$ cat src/rtl/id_ex_stage_reg_pkg.sv
// Shared ID/EX definitions: default widths, the decoder control-word bit map (also used by the
// decoder packer), and instruction register-field positions.
package id_ex_stage_reg_pkg;

  localparam int DATA_W_DEF = 32;
  localparam int CTRL_W_DEF = 19;
  localparam int CNT_W_DEF  = 16;

  // Control-word bit indices; bit 18 is spare
  localparam int REG_DEST       = 0;
  localparam int BRANCH_EQ      = 1;
  localparam int BRANCH_NE      = 2;
  localparam int MEM_READ       = 3;
  localparam int MEM_TO_REG     = 4;
  localparam int ALU_OP1        = 5;
  localparam int ALU_OP2        = 6;
  localparam int MEM_WRITE      = 7;
  localparam int ALU_SRC        = 8;
  localparam int REG_WRITE      = 9;
  localparam int JUMP           = 10;
  localparam int TRUNK_MODE_LO  = 11;
  localparam int TRUNK_MODE_HI  = 12;
  localparam int SHIFT_TO_TRUNK = 13;
  localparam int SIN_SIGNO      = 14;
  localparam int J_REG          = 15;
  localparam int SAVE_PC        = 16;
  localparam int I_TYPE         = 17;

  localparam int RS_LSB = 21;
  localparam int RT_LSB = 16;

  typedef logic [4:0] regIdx_t;

  function automatic logic [CTRL_W_DEF-1:0] ctrlMask(input int idx);
    return CTRL_W_DEF'(1) << idx;
  endfunction

endpackage

$ cat src/rtl/id_ex_stage_reg_if.sv
// ID/EX boundary bundle: ID-side operands and stage controls in, registered EX copies and
// stall enables out.
interface id_ex_stage_reg_if
  import id_ex_stage_reg_pkg::*;
#(
  parameter int DATA_W = DATA_W_DEF,
  parameter int CTRL_W = CTRL_W_DEF,
  parameter int CNT_W  = CNT_W_DEF
) ();

  logic [CTRL_W-1:0] id_ctrl;
  logic [DATA_W-1:0] id_pc4;
  logic [DATA_W-1:0] id_rs_data;
  logic [DATA_W-1:0] id_rt_data;
  logic [DATA_W-1:0] id_imm;
  logic [DATA_W-1:0] id_instr;
  logic              ex_flush;
  logic              hold;

  logic [CTRL_W-1:0] ex_ctrl;
  logic [DATA_W-1:0] ex_pc4;
  logic [DATA_W-1:0] ex_rs_data;
  logic [DATA_W-1:0] ex_rt_data;
  logic [DATA_W-1:0] ex_imm;
  logic [DATA_W-1:0] ex_instr;
  logic              pc_write;
  logic              if_id_write;
  logic [CNT_W-1:0]  bubble_count;

  modport master (
    output id_ctrl, id_pc4, id_rs_data, id_rt_data, id_imm, id_instr, ex_flush, hold,
    input  ex_ctrl, ex_pc4, ex_rs_data, ex_rt_data, ex_imm, ex_instr,
           pc_write, if_id_write, bubble_count
  );

  modport slave (
    input  id_ctrl, id_pc4, id_rs_data, id_rt_data, id_imm, id_instr, ex_flush, hold,
    output ex_ctrl, ex_pc4, ex_rs_data, ex_rt_data, ex_imm, ex_instr,
           pc_write, if_id_write, bubble_count
  );

endinterface

$ cat src/rtl/id_ex_stage_reg_load_use_detect.sv
// Load-use hazard term: the load now in EX writes a register the ID instruction reads.
module load_use_detect
  import id_ex_stage_reg_pkg::*;
#(
  parameter int CTRL_W = CTRL_W_DEF,
  parameter int DATA_W = DATA_W_DEF
) (
  input  logic [CTRL_W-1:0] ex_ctrl,
  input  logic [DATA_W-1:0] ex_instr,
  input  logic [CTRL_W-1:0] id_ctrl,
  input  logic [DATA_W-1:0] id_instr,
  output logic              hazard
);

  regIdx_t exDst;
  regIdx_t idRs;
  regIdx_t idRt;
  logic    exIsLoad;
  logic    usesRs;
  logic    usesRt;
  logic    unusedBits;

  assign exDst    = ex_instr[RT_LSB +: 5];
  assign idRs     = id_instr[RS_LSB +: 5];
  assign idRt     = id_instr[RT_LSB +: 5];
  assign exIsLoad = ex_ctrl[MEM_READ];

  // Direct jumps carry a target in the rs field, so only JR actually reads rs
  assign usesRs = ~(id_ctrl[JUMP] & ~id_ctrl[J_REG]);
  assign usesRt = id_ctrl[REG_DEST] | id_ctrl[BRANCH_EQ] | id_ctrl[BRANCH_NE] | id_ctrl[MEM_WRITE];

  assign hazard = exIsLoad & (exDst != 5'd0) &
                  ((usesRs & (exDst == idRs)) | (usesRt & (exDst == idRt)));

  assign unusedBits = ^{ex_ctrl, ex_instr, id_ctrl, id_instr};

endmodule

$ cat src/rtl/id_ex_stage_reg.sv
// ID/EX pipeline register with load-use bubble insertion, flush/hold handling and a
// saturating bubble counter.
module id_ex_stage_reg
  import id_ex_stage_reg_pkg::*;
#(
  parameter int DATA_W = DATA_W_DEF,
  parameter int CTRL_W = CTRL_W_DEF,
  parameter int CNT_W  = CNT_W_DEF
) (
  input  logic         clk,
  input  logic         reset,
  id_ex_stage_reg_if.slave bus
);

  logic [CTRL_W-1:0] ctrl_p1;
  logic [DATA_W-1:0] pc4_p1;
  logic [DATA_W-1:0] rsData_p1;
  logic [DATA_W-1:0] rtData_p1;
  logic [DATA_W-1:0] imm_p1;
  logic [DATA_W-1:0] instr_p1;
  logic [CNT_W-1:0]  bubbleCnt;
  logic              hazard;
  logic              advance;

  function automatic logic [CNT_W-1:0] satInc(input logic [CNT_W-1:0] v);
    return (&v) ? v : v + CNT_W'(1);
  endfunction

  load_use_detect #(
    .CTRL_W (CTRL_W),
    .DATA_W (DATA_W)
  ) uDetect (
    .ex_ctrl  (ctrl_p1),
    .ex_instr (instr_p1),
    .id_ctrl  (bus.id_ctrl),
    .id_instr (bus.id_instr),
    .hazard   (hazard)
  );

  // A flush kills the hazarding instruction, so it never needs to stall the front end
  assign advance         = ~(bus.hold | (hazard & ~bus.ex_flush));
  assign bus.pc_write    = advance;
  assign bus.if_id_write = advance;

  // ---- ID -> EX boundary ----
  always_ff @(posedge clk) begin
    if (reset) begin
      ctrl_p1   <= '0;
      pc4_p1    <= '0;
      rsData_p1 <= '0;
      rtData_p1 <= '0;
      imm_p1    <= '0;
      instr_p1  <= '0;
      bubbleCnt <= '0;
    end else if (bus.ex_flush || !bus.hold) begin
      pc4_p1    <= bus.id_pc4;
      rsData_p1 <= bus.id_rs_data;
      rtData_p1 <= bus.id_rt_data;
      imm_p1    <= bus.id_imm;
      instr_p1  <= bus.id_instr;
      ctrl_p1   <= (bus.ex_flush || hazard) ? '0 : bus.id_ctrl;
      if (!bus.ex_flush && hazard)
        bubbleCnt <= satInc(bubbleCnt);
    end
  end

  assign bus.ex_ctrl      = ctrl_p1;
  assign bus.ex_pc4       = pc4_p1;
  assign bus.ex_rs_data   = rsData_p1;
  assign bus.ex_rt_data   = rtData_p1;
  assign bus.ex_imm       = imm_p1;
  assign bus.ex_instr     = instr_p1;
  assign bus.bubble_count = bubbleCnt;

endmodule

$ cat src/flat_wrapper.sv
// flat-port wrapper written by rule: the top's interface ports become plain ports
module id_ex_stage_reg_flat import id_ex_stage_reg_pkg::*;
#(
  parameter int DATA_W = DATA_W_DEF,
  parameter int CTRL_W = CTRL_W_DEF,
  parameter int CNT_W  = CNT_W_DEF
)
  (clk, reset, bus_id_ctrl, bus_id_pc4, bus_id_rs_data, bus_id_rt_data, bus_id_imm, bus_id_instr, bus_ex_flush, bus_hold, bus_ex_ctrl, bus_ex_pc4, bus_ex_rs_data, bus_ex_rt_data, bus_ex_imm, bus_ex_instr, bus_pc_write, bus_if_id_write, bus_bubble_count);
  id_ex_stage_reg_if #(.DATA_W(DATA_W), .CTRL_W(CTRL_W), .CNT_W(CNT_W)) bus_i ();
  input  logic clk;
  input  logic reset;
  input wire logic [$bits(bus_i.id_ctrl)-1:0] bus_id_ctrl;
  input wire logic [$bits(bus_i.id_pc4)-1:0] bus_id_pc4;
  input wire logic [$bits(bus_i.id_rs_data)-1:0] bus_id_rs_data;
  input wire logic [$bits(bus_i.id_rt_data)-1:0] bus_id_rt_data;
  input wire logic [$bits(bus_i.id_imm)-1:0] bus_id_imm;
  input wire logic [$bits(bus_i.id_instr)-1:0] bus_id_instr;
  input wire logic [$bits(bus_i.ex_flush)-1:0] bus_ex_flush;
  input wire logic [$bits(bus_i.hold)-1:0] bus_hold;
  output wire logic [$bits(bus_i.ex_ctrl)-1:0] bus_ex_ctrl;
  output wire logic [$bits(bus_i.ex_pc4)-1:0] bus_ex_pc4;
  output wire logic [$bits(bus_i.ex_rs_data)-1:0] bus_ex_rs_data;
  output wire logic [$bits(bus_i.ex_rt_data)-1:0] bus_ex_rt_data;
  output wire logic [$bits(bus_i.ex_imm)-1:0] bus_ex_imm;
  output wire logic [$bits(bus_i.ex_instr)-1:0] bus_ex_instr;
  output wire logic [$bits(bus_i.pc_write)-1:0] bus_pc_write;
  output wire logic [$bits(bus_i.if_id_write)-1:0] bus_if_id_write;
  output wire logic [$bits(bus_i.bubble_count)-1:0] bus_bubble_count;
  assign bus_i.id_ctrl = bus_id_ctrl;
  assign bus_i.id_pc4 = bus_id_pc4;
  assign bus_i.id_rs_data = bus_id_rs_data;
  assign bus_i.id_rt_data = bus_id_rt_data;
  assign bus_i.id_imm = bus_id_imm;
  assign bus_i.id_instr = bus_id_instr;
  assign bus_i.ex_flush = bus_ex_flush;
  assign bus_i.hold = bus_hold;
  assign bus_ex_ctrl = bus_i.ex_ctrl;
  assign bus_ex_pc4 = bus_i.ex_pc4;
  assign bus_ex_rs_data = bus_i.ex_rs_data;
  assign bus_ex_rt_data = bus_i.ex_rt_data;
  assign bus_ex_imm = bus_i.ex_imm;
  assign bus_ex_instr = bus_i.ex_instr;
  assign bus_pc_write = bus_i.pc_write;
  assign bus_if_id_write = bus_i.if_id_write;
  assign bus_bubble_count = bus_i.bubble_count;
  id_ex_stage_reg #(.DATA_W(DATA_W), .CTRL_W(CTRL_W), .CNT_W(CNT_W)) u_core (.clk(clk), .reset(reset), .bus(bus_i));
endmodule
$ cat config.mk
export PLATFORM = asap7
export DESIGN_NAME = id_ex_stage_reg_flat
export DESIGN_NICKNAME = d
export VERILOG_FILES = /design/src/rtl/id_ex_stage_reg_pkg.sv /design/src/rtl/id_ex_stage_reg_if.sv /design/src/rtl/id_ex_stage_reg_load_use_detect.sv /design/src/rtl/id_ex_stage_reg.sv /design/src/flat_wrapper.sv
export SDC_FILE = /design/constraint.sdc
export NUM_CORES = 1
export LEC_CHECK = 0
export ABC_AREA = 1
export BUFFER_PORTS_ARGS = -buffer_cell BUFx2_ASAP7_75t_R
export CELL_PAD_IN_SITES_DETAIL_PLACEMENT = 0
export CELL_PAD_IN_SITES_GLOBAL_PLACEMENT = 1
export CORE_MARGIN = 1
export CORE_UTILIZATION = 31
export CORNER = BC
export CTS_BUF_LIST = BUFx2_ASAP7_75t_R
export DETAILED_ROUTE_END_ITERATION = 6
export PLACE_DENSITY_LB_ADDON = 0.1
export RECOVER_POWER = 50
export SLEW_MARGIN = 20
export SYNTH_ARGS = -nofsm -noshare
export SYNTH_HDL_FRONTEND = slang
export SYNTH_SLANG_ARGS = --single-unit
$ cat constraint.sdc
# times in ps, capacitances in fF
create_clock -name clk -period 220 [get_ports clk]
set_input_delay 33 -clock clk [delete_from_list [all_inputs] [get_ports clk]]
set_output_delay 33 -clock clk [all_outputs]
set_load 1 [all_outputs]
# Word-level counts from Yosys, hierarchy flattened
# Cells that the tools add are included.
[totals]
wordCells = 35
register_bits = 195
out_inout_bits = 197
in_bits = 183
[op_classes]
mux = 1
eq_ne = 2
reduce_logical = 8
n_bitwise = 16
add_sub_neg = 1
[ops]
columns = ["operator", "count"]
rows = [
  ["$mux 19", 1],
  ["$add 16x1->16 const B", 1],
  ["$reduce_and 16->1", 1],
  ["$eq 5x5->1", 2],
  ["$and 1x1->1", 6],
  ["$not 1->1", 5],
  ["$or 1x1->1", 5],
  ["$reduce_bool 5->1", 1],
  ["$reduce_and 3->1", 1],
  ["$logic_not 1->1", 2],
  ["$logic_or 1x1->1", 2],
  ["$logic_and 1x1->1", 1],
]

# Logic depth before layout (Yosys ltp)
# Gate-level depths: netlist of run 1.
[depth]
ltp_word = 9
depth_mapped = 11
depth_no_buf = 10

# By module
# From an unflattened synthesis of run 1, not the netlist that was laid out.
[unflattened]
hier_cells = 984
hier_area_um2 = 123.274
[by_module_without_submodules]
columns = ["module", "cells_each", "instances", "area_each_um2", "seq_area_each_um2"]
rows = [
  ["id_ex_stage_reg", 958, 1, 120.008, 56.862],
  ["load_use_detect", 26, 1, 3.266, 0.000],
]

# Least setup slack after synthesis of run 1
# No wires, ideal clock.
[synth_path]
path_type = "reg-to-output"
startpoint = "register u_core.instr_p1[20] (netlist: u_core.bus.ex_instr[20])"
endpoint = "output bus_pc_write"
path_stages_with_launch = 9
slack_ps = -12.8
t_required_ps = 187.0
n_path_buf = 2
arrival_time_ps = 199.8
cell_sequence = "DFFHQNx1 XOR2x2 NAND2x1 NOR3x1 OAI21x1 NOR2x2 BUFx2 NOR2x1 BUFx2"
[synth_between]
elab_chain_cells = 7
elab_cells_between_ends = 11
classes_between = "2 x eq/ne; 8 x bitwise; 1 x reduce/logical"
[synth_lines]
columns = ["item", "line", "rtl"]
rows = [
  ["from (decl)", "id_ex_stage_reg.sv:20", "logic [DATA_W-1:0] instr_p1;"],
  ["from (signal assigned)", "id_ex_stage_reg.sv:60", "instr_p1 <= bus.id_instr;"],
  ["$eq 5x5->1", "id_ex_stage_reg_load_use_detect.sv:33", "((usesRs & (exDst == idRs)) | (usesRt & (exDst == idRt)));"],
  ["$and 1x1->1", "id_ex_stage_reg_load_use_detect.sv:33", ""],
  ["$or 1x1->1", "id_ex_stage_reg_load_use_detect.sv:33", ""],
  ["$and 1x1->1 *", "id_ex_stage_reg_load_use_detect.sv:32", "assign hazard = exIsLoad & (exDst != 5'd0) &"],
  ["$and 1x1->1 *", "id_ex_stage_reg.sv:41", "assign advance = ~(bus.hold | (hazard & ~bus.ex_flush));"],
  ["$or 1x1->1 *", "id_ex_stage_reg.sv:41", ""],
  ["$not 1->1 *", "id_ex_stage_reg.sv:41", ""],
  ["to (decl)", "flat_wrapper.sv:26", "output wire logic [$bits(bus_i.pc_write)-1:0] bus_pc_write;"],
]
# Every way passes the cells marked *; elsewhere a longest branch is shown, timed or not.

# Worst setup path in the final report of run 1
[layout_path]
startpoint = "register u_core.instr_p1[16] (netlist: u_core.bus.ex_instr[16])"
endpoint = "output bus_pc_write"
# Same word-level chain as after synthesis.

==> results of run 1 <==
[layer usage]
layer,track usage,vias up,part of all wire
M1,-,4549,-
M2,0.191,5659,0.40
M3,0.166,583,0.44
M4,0.0438,219,0.10
M5,0.0363,0,0.055
M6,0,0,0
M7,0,-,0
[worst register-to-register path: stages, from the launching register on]
cell and delay [ps]:
DFFHQNx1 54, NOR2x2 18, NAND2x2 17, NOR2x2 18, NAND3x2 16, NOR2x2 14
AOI21x1 12, BUFx3 26, NAND3x1 15, AOI21x1 10
[layout make-up]
| class | instances | area, sq um | share of cell area |
|---|---|---|---|
| multi-input combinational | 521 | 55.8 | 0.301 |
| timing repair buffer | 770 | 57.1 | 0.308 |
| inverter | 205 | 9.04 | 0.0488 |
| clock buffer | 22 | 1.60 | 0.00866 |
| clock inverter | 9 | 0.583 | 0.00315 |
| tap | 148 | 4.32 | 0.0233 |
| sequential | 195 | 56.9 | 0.307 |
[synthesized netlist by cell type (2+ instances only)]
master	n
OA21x2	322
INVx1	204
DFFHQNx1	195
BUFx2	64
NAND2x1	54
AOI21x1	38
AND2x2	21
XOR2x2	20
NAND3x1	18
NOR2x1	17
OAI21x1	17
NOR2x2	5
NOR3x1	3
AND3x1	2
AO21x1	2
[state kept, by name, summed over array words and instances (netlist names)]
register and flops:
u_core.bus.ex_ctrl 19, u_core.bus.ex_pc4 32, u_core.bus.ex_rs_data 32, u_core.bus.bubble_count 16, u_core.bus.ex_imm 32, u_core.bus.ex_instr 32
u_core.bus.ex_rt_data 32
[path summary, 6_finish.rpt]
path                                                 start                                        to
hold / removal                              bus_id_ctrl[1]        u_core.bus.ex_ctrl[1]$_SDFFE_PP0P_
setup reg to reg   u_core.bus.bubble_count[1]$_SDFFE_PP0P_   u_core.bus.bubble_count[5]$_SDFFE_PP0P_
hold reg to reg   u_core.bus.bubble_count[15]$_SDFFE_PP0P_  u_core.bus.bubble_count[15]$_SDFFE_PP0P_
setup / recovery      u_core.bus.ex_instr[16]$_SDFFE_PP0P_                              bus_pc_write
[power groups by stage]
| stage | Combinational (mW) | Sequential (mW) | Clock (mW) |
|---|---|---|---|
| after global placement | 0.583 | 1.48 | 0 |
| after global routing | 0.763 | 1.44 | 0.666 |
| after floorplan | 0.372 | 1.48 | 0 |
| final | 0.727 | 1.44 | 0.609 |
| after detailed placement | 0.582 | 1.48 | 0 |
| after CTS | 0.709 | 1.44 | 0.631 |
[cells by family after synthesis]
| logic type | share of synthesized area |
|---|---|
| buffers and inverters | 0.110 |
| AO/OA/AOI/OAI | 0.313 |
| XOR/XNOR | 0.0254 |
| AND/OR/NAND/NOR | 0.101 |
| flip-flops | 0.451 |
[repair_timing]
action / CTS / global route
cloned: 0 / 0
pin swaps: 8 / 6
hold endpoints to repair: 179 / 27
endpoints found under the setup margin: 2 / 2
setup buffers: 1 / 2
resized for setup: 6 / 2
hold buffers: 304 / 55
==> reports/qor.yml, run 1 <==
place:
  preCtsSetupSlack_ps: 17.2
  dp_hpwl_mm: 2.58
  gp_congestion: 0.561
  portBuffers: 379
  dpl.cell_count: 1477
  place_area_sq_um: 157
worst_setup_path:
  crit_fanout: 4
  slowest_stage: "DFFHQNx1"
  r2r_slack_ps: 6
  cpLargestDelayFamily: "flip-flops"
  cp.required_ps: 187
  path_depth: 7
  critPathArrivalTime_ps: 221
  path_class: "register to output port"
  cp-start-kind: "register"
  crit_buf_inv: 1
  cp_cell_sequence: "XOR2x2 > NAND2x2 > NOR3x1 > OAI21x1 > NOR2x2 > NOR2x1 > BUFx3"
  reg2reg_depth: 9
  crit_path_end_kind: "output port"
  max_stage_delay_ps: 52
final_layout:
  syn2layout_area_growth_pct: 46.9
  antennaDiodeCount: 0
  stdcell_area_sq_um: 185
  fillCellCount: 2312
  most-common-layout-cells: "765 x BUFx2, 322 x OA21x2, 202 x INVx1"
  drive_above_1_share: 0.686
  final_common_cell: "BUFx2"
  nNetsFinal: 1893
  finalNonFillerCells: 1870
  fin_util: 0.460
yosys:
  yosysSeqAreaShare: 0.451
  syn_nets: 1170
  ys_types: 20
  syn-instance-count: 987
  syn-mean-instance-area_sq_um: 0.128
  synthArstFlopShare: 0
  netlist.area_leader.share: 0.451
  ys_ff_latch: 195
  yosysWarnings: 1
  synth_area_sq_um: 126
  yosysTopAreaCell: "DFFHQNx1"
  yosys-top-cells-area: "DFFHQNx1 45%, OA21x2 26%, INVx1 7.1%"
  synth_ff_type: "DFFHQNx1"
clocking:
  clkTransAtPathRegs_ps: 36
  cts_buffers: 17
  cts-root-buf: "BUFx2"
  cts.sinks: 195
  cts_max_level: 4
  clockBufferDepth: 2
  clock_latency_ps: 67
  cts_tree: "built"
timing:
  rsz0062_at_grt: "yes"
  final.min_clock_period_ps: 254
  tns_ps: -68.2
  max_freq_mhz: 3930
  fin_ws_ps: -34.1
  drv_slew: 0
  fin_hold_ws_ps: 8.93
  finalCritPeriodShare: 1.16
  tightest_slew_ps: 239
  finalHoldViolations: 0
  finalSetupViolCount: 2
  fin_worst_skew_ps: 6.54
  slew_headroom: 0.253
job:
  drv_cap: 0
drt:
  ant_nets: 0
  drcViolationCount: 0
  wl_per_cell_um: 1.93
  viasPerCell: 5.89
  vias: 11000
  drt_iter0_markers: 93
  m2_length_mm: 1.46
  wl_m3_mm: 1.59
  dr.pass1.iters: 4
  drt-total-wl_mm: 3.62
  m4_wirelength_um: 363
pwr:
  switching_share: 0.281
  p_seq_frac: 0.518
  power.total_mw: 2.77
  p_comb_frac: 0.262
  switching_power_uw: 780
  p_per_area_mw_per_mm2: 15000
  internal_power_mw: 1.99
  p_clk_frac: 0.220
  p_leak_nw: 111
  ir_worst_vdd_v: 0.00452
floorplanning:
  core_area_sq_um: 402
  die_x_um: 22.2
  die_h_um: 22.2
  pin_count: 380
  fp.dieArea_sq_um: 492
  row_count: 74
  initial_core_util: 0.313
grt:
  grt_pass1_vias: 10600
  grt_overflow: 0
  grt_max_degree: 71
  grt_first_pass_wirelength_mm: 5.45
  grt.total_usage: 0.0885
run_status:
  status: "complete, but fails checks"
  violations: "setup timing"
worst_hold_path:
  hold_depth: 5
  worstHoldPathType: "input pin to register"
(Power assumes the default switching activity.)
==> run 2, diff against run 1 <==
--- a/config.mk
+++ b/config.mk
@@ -12,3 +12,3 @@
 export CORE_MARGIN = 1
-export CORE_UTILIZATION = 31
+export CORE_UTILIZATION = 35
 export CORNER = BC
@@ -16,2 +16,3 @@
 export DETAILED_ROUTE_END_ITERATION = 6
+export GPL_ROUTABILITY_DRIVEN = 0
 export PLACE_DENSITY_LB_ADDON = 0.1
==> constraint.sdc (replaced) <==
# times in ps, capacitances in fF
create_clock -name clk -period 220 [get_ports clk]
set_input_delay 22 -clock clk [delete_from_list [all_inputs] [get_ports clk]]
set_output_delay 22 -clock clk [all_outputs]
set_load 1 [all_outputs]
==> run 2 against run 1 <==
- the run still ends with setup timing unresolved
- combinational power increased by 11%
- die area is 10% lower
- hold slack got worse by 0.86 ps
- sequential share of layout area shrank 1.9 points
- register-to-register slack gained 3 ps
- clock power is 4.9% higher
- clock-buffer cell count decreased by 5
- first-iteration DRC count is 5.4% higher
- fmax grew 4.1%
- non-clock buffer count is 171 higher
- largest cell class unchanged
==> reports/qor.yml, run 2 (synthesis gave the netlist of run 1 again) <==
run_status:
  status: "complete, but fails checks"
  violations: "setup timing"
timing:
  finalCritPeriodShare: 1.11  # -0.0456
  max_freq_mhz: 4100  # +4.1%
  fin_worst_skew_ps: 6.62  # +0.0825 ps
  drv_slew: 0  # unchanged
  final.min_clock_period_ps: 244  # -10.0 ps
  slew_headroom: 0.474  # +0.221
  fin_ws_ps: -24.1  # +10.0 ps
  finalHoldViolations: 0  # unchanged
  tightest_slew_ps: 168  # -70.7 ps
  finalSetupViolCount: 16  # +14
  tns_ps: -61.6  # +6.56 ps
  rsz0062_at_grt: "yes"
pwr:
  p_seq_frac: 0.499  # -0.019
  switching_power_uw: 834  # +6.9%
  internal_power_mw: 2.05  # +2.8%
  p_leak_nw: 118  # +6.6%
  ir_worst_vdd_v: 0.00451  # -0.37%
  p_comb_frac: 0.279  # +0.017
  p_per_area_mw_per_mm2: 14600  # -2.5%
  switching_share: 0.290  # +0.00812
  p_clk_frac: 0.222  # +0.002
worst_setup_path:
  cp-start-kind: "register"
  cp.required_ps: 198  # +11 ps
  crit_path_end_kind: "output port"
  path_class: "register to output port"
  crit_fanout: 4  # unchanged
  critPathArrivalTime_ps: 222  # about the same
  crit-reg2reg-launch: "u_core.bus.bubble_count[1]$_SDFFE_PP0P_"
  startpoint: "u_core.bus.ex_instr[16]$_SDFFE_PP0P_"
worst_hold_path:
  worstHoldPathType: "input pin to register"
  holdCritStartpoint: "bus_id_ctrl[2]"
clocking:
  clkTransAtPathRegs_ps: 38  # +2 ps
  cts-root-buf: "BUFx2"
  cts.sinks: 195  # unchanged
  clock_latency_ps: 66  # about the same
  clockBufferDepth: 2  # unchanged
  cts_tree: "built"
  cts_max_level: 4  # unchanged
  cts_buffers: 17  # unchanged
drt:
  wl_per_cell_um: 1.78  # -7.8%
  dr.pass1.iters: 4  # unchanged
  vias: 11900  # +7.6%
  drcViolationCount: 0  # unchanged
  drt_iter0_markers: 98  # +5.4%
  ant_nets: 0  # unchanged
  viasPerCell: 5.83  # -1.0%
  drt-total-wl_mm: 3.63  # +0.33%
final_layout:
  drive_above_1_share: 0.713  # +0.0275
  syn2layout_area_growth_pct: 56.5
  antennaDiodeCount: 0  # unchanged
  final_common_cell: "BUFx2"
  nNetsFinal: 2064  # +9.0%
  most-common-layout-cells: "934 x BUFx2, 322 x OA21x2, 203 x INVx1"
floorplanning:
  die_x_um: 21.0  # -5.4%
  core_area_sq_um: 358  # -11%
  initial_core_util: 0.352  # +0.0387
  pin_count: 380  # unchanged
  fp.dieArea_sq_um: 440  # -10%
  die_h_um: 21.0  # -5.4%
  row_count: 70  # -5.4%
grt:
  grt.total_usage: 0.0947  # +0.00619
  grt_max_degree: 89  # +25%
  grt_first_pass_wirelength_mm: 5.21  # -4.3%
  grt_overflow: 0  # unchanged
  grt_pass1_vias: 10500  # -0.31%
place:
  portBuffers: 379  # unchanged
  preCtsSetupSlack_ps: 17.5  # +0.306 ps
  dp_hpwl_mm: 2.44  # -5.4%
job:
  drv_cap: 0  # unchanged
==> run 2: cell count changes in the layout (fill, tap and decap cells not counted), sizes merged <==
cell / change
BUF: +166
INV: +6
==> run 2: power by group through the flow <==
stage	Sequential [mW]	Clock, mW	Combinational [mW]
finish	1.44	0.639	0.805
global route	1.44	0.694	0.843
CTS	1.44	0.657	0.711
detailed placement	1.48	0	0.579
global placement	1.48	0	0.580
floorplan	1.48	0	0.372
==> run 2: cell type report <==
cell class                 count  area, sq um
sequential                   195         56.9
tap                          140         4.08
clock buffer                  17         1.24
timing repair buffer         941         69.4
multi-input combinational    521         55.8
fill                        2075          161
inverter                     205         9.01
clock inverter                15         1.14
==> run 2: critical path: stages, from the launching register on <==
cell,delay [ps]
DFFHQNx1,52
XOR2x2,26
NAND2x1,11
NOR3x1,14
OAI21x1,15
NOR2x2,12
NOR2x2,10
BUFx3,14
==> run 2: metrics by stage <==
stage	utilization	instance area, sq um	std cells	power [mW]	hold WS, ps
2_1_floorplan	-	126	987	1.85	34.9
4_1_cts	0.505	181	1797	2.81	-27.5
5_1_grt	0.551	197	2034	2.98	0.239
3_5_place_dp	0.436	156	1464	2.06	42.1
6_report	0.551	197	2034	2.88	8.07
3_3_place_gp	0.436	156	1464	2.06	41.7
==> run 2: metal layers <==
metal / routed length (um) / vias up / global-route usage
M1: - / 4891 / -
M2: 1360 / 6097 / 0.201
M3: 1660 / 644 / 0.176
M4: 411 / 218 / 0.0565
M5: 191 / 0 / 0.0343
M6: 0 / 0 / 0
M7: 0 / - / 0
==> run 2: worst paths after layout <==
path | to | slack (ps) | cells after the start
worst max-delay path | bus_if_id_write | -24 | 7
worst min-delay path | u_core.bus.ex_ctrl[2]$_SDFFE_PP0P_ | 8 | 6
worst max register to register | u_core.bus.bubble_count[9]$_SDFFE_PP0P_ | 9 | 9
worst min register to register | u_core.bus.bubble_count[15]$_SDFFE_PP0P_ | 44 | 1
==> run 2: what timing repair did <==
action | in CTS | in global routing
resized for setup | 7 | 1
endpoints found under the setup margin | 2 | 3
setup buffers | 1 | 1
gates cloned | 0 | 0
endpoints found under the hold margin | 181 | 90
hold buffers | 300 | 236
pin swaps | 7 | 4
==> run 3, diff against run 2 <==
- CORE_UTILIZATION: 35 -> 34
- CTS_BUF_LIST: BUFx2_ASAP7_75t_R -> unset
==> run 3 against run 2 <==
- the run still ends with setup timing unresolved
- final cell count down 7.9%
- routed wire length down 2.0%
- sequential share of layout area up 1.3 points
- clock power up 78%
- non-clock buffer count down 163
- core utilization down 3.9 points
- global-route usage down 0.15 points
==> reports/qor.yml, run 3 (synthesis gave the netlist of run 1 again) <==
run_status:
  status: "complete, but fails checks"
  violations: "setup timing"
drt:
  ant_nets: 0  # unchanged
  dr.pass1.iters: 3  # -1
  drcViolationCount: 0  # unchanged
  viasPerCell: 5.88  # +0.88%
  drt-total-wl_mm: 3.56  # -2.0%
  drt_iter0_markers: 187  # +91%
  wl_per_cell_um: 1.90  # +6.4%
  vias: 11000  # -7.1%
clocking:
  clkTransAtPathRegs_ps: 15  # -23 ps
  cts_max_level: 4  # unchanged
  cts_tree: "built"
  clockBufferDepth: 2  # unchanged
  cts_buffers: 17  # unchanged
  cts.sinks: 195  # unchanged
  clock_latency_ps: 66  # about the same
  cts-root-buf: "BUFx4"
worst_setup_path:
  cp-start-kind: "register"
  critPathArrivalTime_ps: 217  # -5 ps
  path_class: "register to output port"
  cp.required_ps: 198  # about the same
  crit_path_end_kind: "output port"
  crit_fanout: 4  # unchanged
floorplanning:
  core_area_sq_um: 369  # +2.9%
  pin_count: 380  # unchanged
  die_h_um: 21.3  # +1.3%
  die_x_um: 21.3  # +1.3%
  fp.dieArea_sq_um: 452  # +2.7%
  row_count: 71  # +1.4%
  initial_core_util: 0.342  # -0.00984
worst_hold_path:
  worstHoldPathType: "input pin to register"
timing:
  tns_ps: -38.2  # +23.5 ps
  finalHoldViolations: 0  # unchanged
  fin_worst_skew_ps: 4.91  # -1.71 ps
  fin_hold_ws_ps: 4.18  # -3.89 ps
  rsz0062_at_grt: "yes"
  final.min_clock_period_ps: 239  # -4.96 ps
  tightest_slew_ps: 175  # +7.15 ps
  fin_ws_ps: -19.1  # +4.96 ps
  finalSetupViolCount: 2  # -14
  drv_slew: 0  # unchanged
  finalCritPeriodShare: 1.09  # -0.0226
  max_freq_mhz: 4180  # +2.1%
  slew_headroom: 0.452  # -0.0223
grt:
  grt.total_usage: 0.0932  # -0.00146
  grt_overflow: 0  # unchanged
  grt_first_pass_wirelength_mm: 5.37  # +3.0%
  grt_max_degree: 58  # -35%
  grt_pass1_vias: 10300  # -1.9%
pwr:
  ir_worst_vdd_v: 0.00705  # +56%
  p_per_area_mw_per_mm2: 17500  # +20%
  p_leak_nw: 114  # -3.2%
place:
  dp_hpwl_mm: 2.46  # +0.69%
  dpl.cell_count: 1467  # +0.20%
  portBuffers: 379  # unchanged
  place_area_sq_um: 156  # about the same
final_layout:
  syn2layout_area_growth_pct: 49.7
  drive_above_1_share: 0.686  # -0.0270
  final_common_cell: "BUFx2"
  nNetsFinal: 1901  # -7.9%
  fin_util: 0.513  # -0.0387
  stdcell_area_sq_um: 189  # -4.3%
  most-common-layout-cells: "759 x BUFx2, 322 x OA21x2, 203 x INVx1"
  antennaDiodeCount: 0  # unchanged
  finalNonFillerCells: 1873  # -7.9%
job:
  drv_cap: 0  # unchanged
run 3: worst paths after layout:
| kind | endpoint | slack, ps | from | cells past startpoint |
|---|---|---|---|---|
| setup / recovery | bus_if_id_write | -19 | u_core.bus.ex_instr[16]$_SDFFE_PP0P_ | 7 |
| hold / removal | u_core.bus.ex_pc4[26]$_SDFFE_PP0P_ | 4 | bus_id_pc4[26] | 5 |
| setup reg to reg | u_core.bus.ex_ctrl[17]$_SDFFE_PP0P_ | 10 | u_core.bus.ex_instr[20]$_SDFFE_PP0P_ | 9 |
| hold reg to reg | u_core.bus.bubble_count[15]$_SDFFE_PP0P_ | 43 | u_core.bus.bubble_count[15]$_SDFFE_PP0P_ | 1 |
run 3: what timing repair did:
action                                 CTS  global route
setup buffers                            1             1
endpoints found under the hold margin  179            40
setup endpoints to repair                2             2
hold buffers                           302            70
resized for setup                        4             1
pin swaps                                4             7
run 3: power by group:
part,switching [mW],internal [mW]
Combinational,0.296,0.431
Clock,0.526,0.609
Sequential,0.0257,1.42
Total,0.849,2.46
run 3: per-layer routing:
| metal | routed length, um | vias up | global-route usage |
|---|---|---|---|
| M5 | 175 | 0 | 0.0322 |
| M7 | 0 | - | 0 |
| M1 | - | 4565 | - |
| M6 | 0 | 0 | 0 |
| M4 | 289 | 213 | 0.0369 |
| M3 | 1620 | 582 | 0.177 |
| M2 | 1470 | 5648 | 0.212 |
run 3: critical path, cell delays in order (launching register included):
cell and delay (ps):
DFFHQNx1 48, XOR2x2 26, NAND2x2 11, NOR3x1 13, OAI21x1 15, NOR2x2 10, NOR2x1 11, BUFx2 15
run 3: per-stage QoR:
step	power (mW)	setup WS (ps)
final	3.31	-19.1
after detailed placement	2.06	16.5
after floorplan	1.85	2.02
after global placement	2.06	19.6
after global routing	3.40	-30.8
after CTS	3.31	-24.3
run 3: area by class of cell:
class,instances,area [sq um]
Clock inverter,8,0.962
Fill cell,2107,180
Tap cell,142,4.14
Clock buffer,24,4.65
Multi-Input combinational cell,521,55.8
Inverter,205,9.01
Sequential cell,195,56.9
Timing Repair Buffer,778,57.5
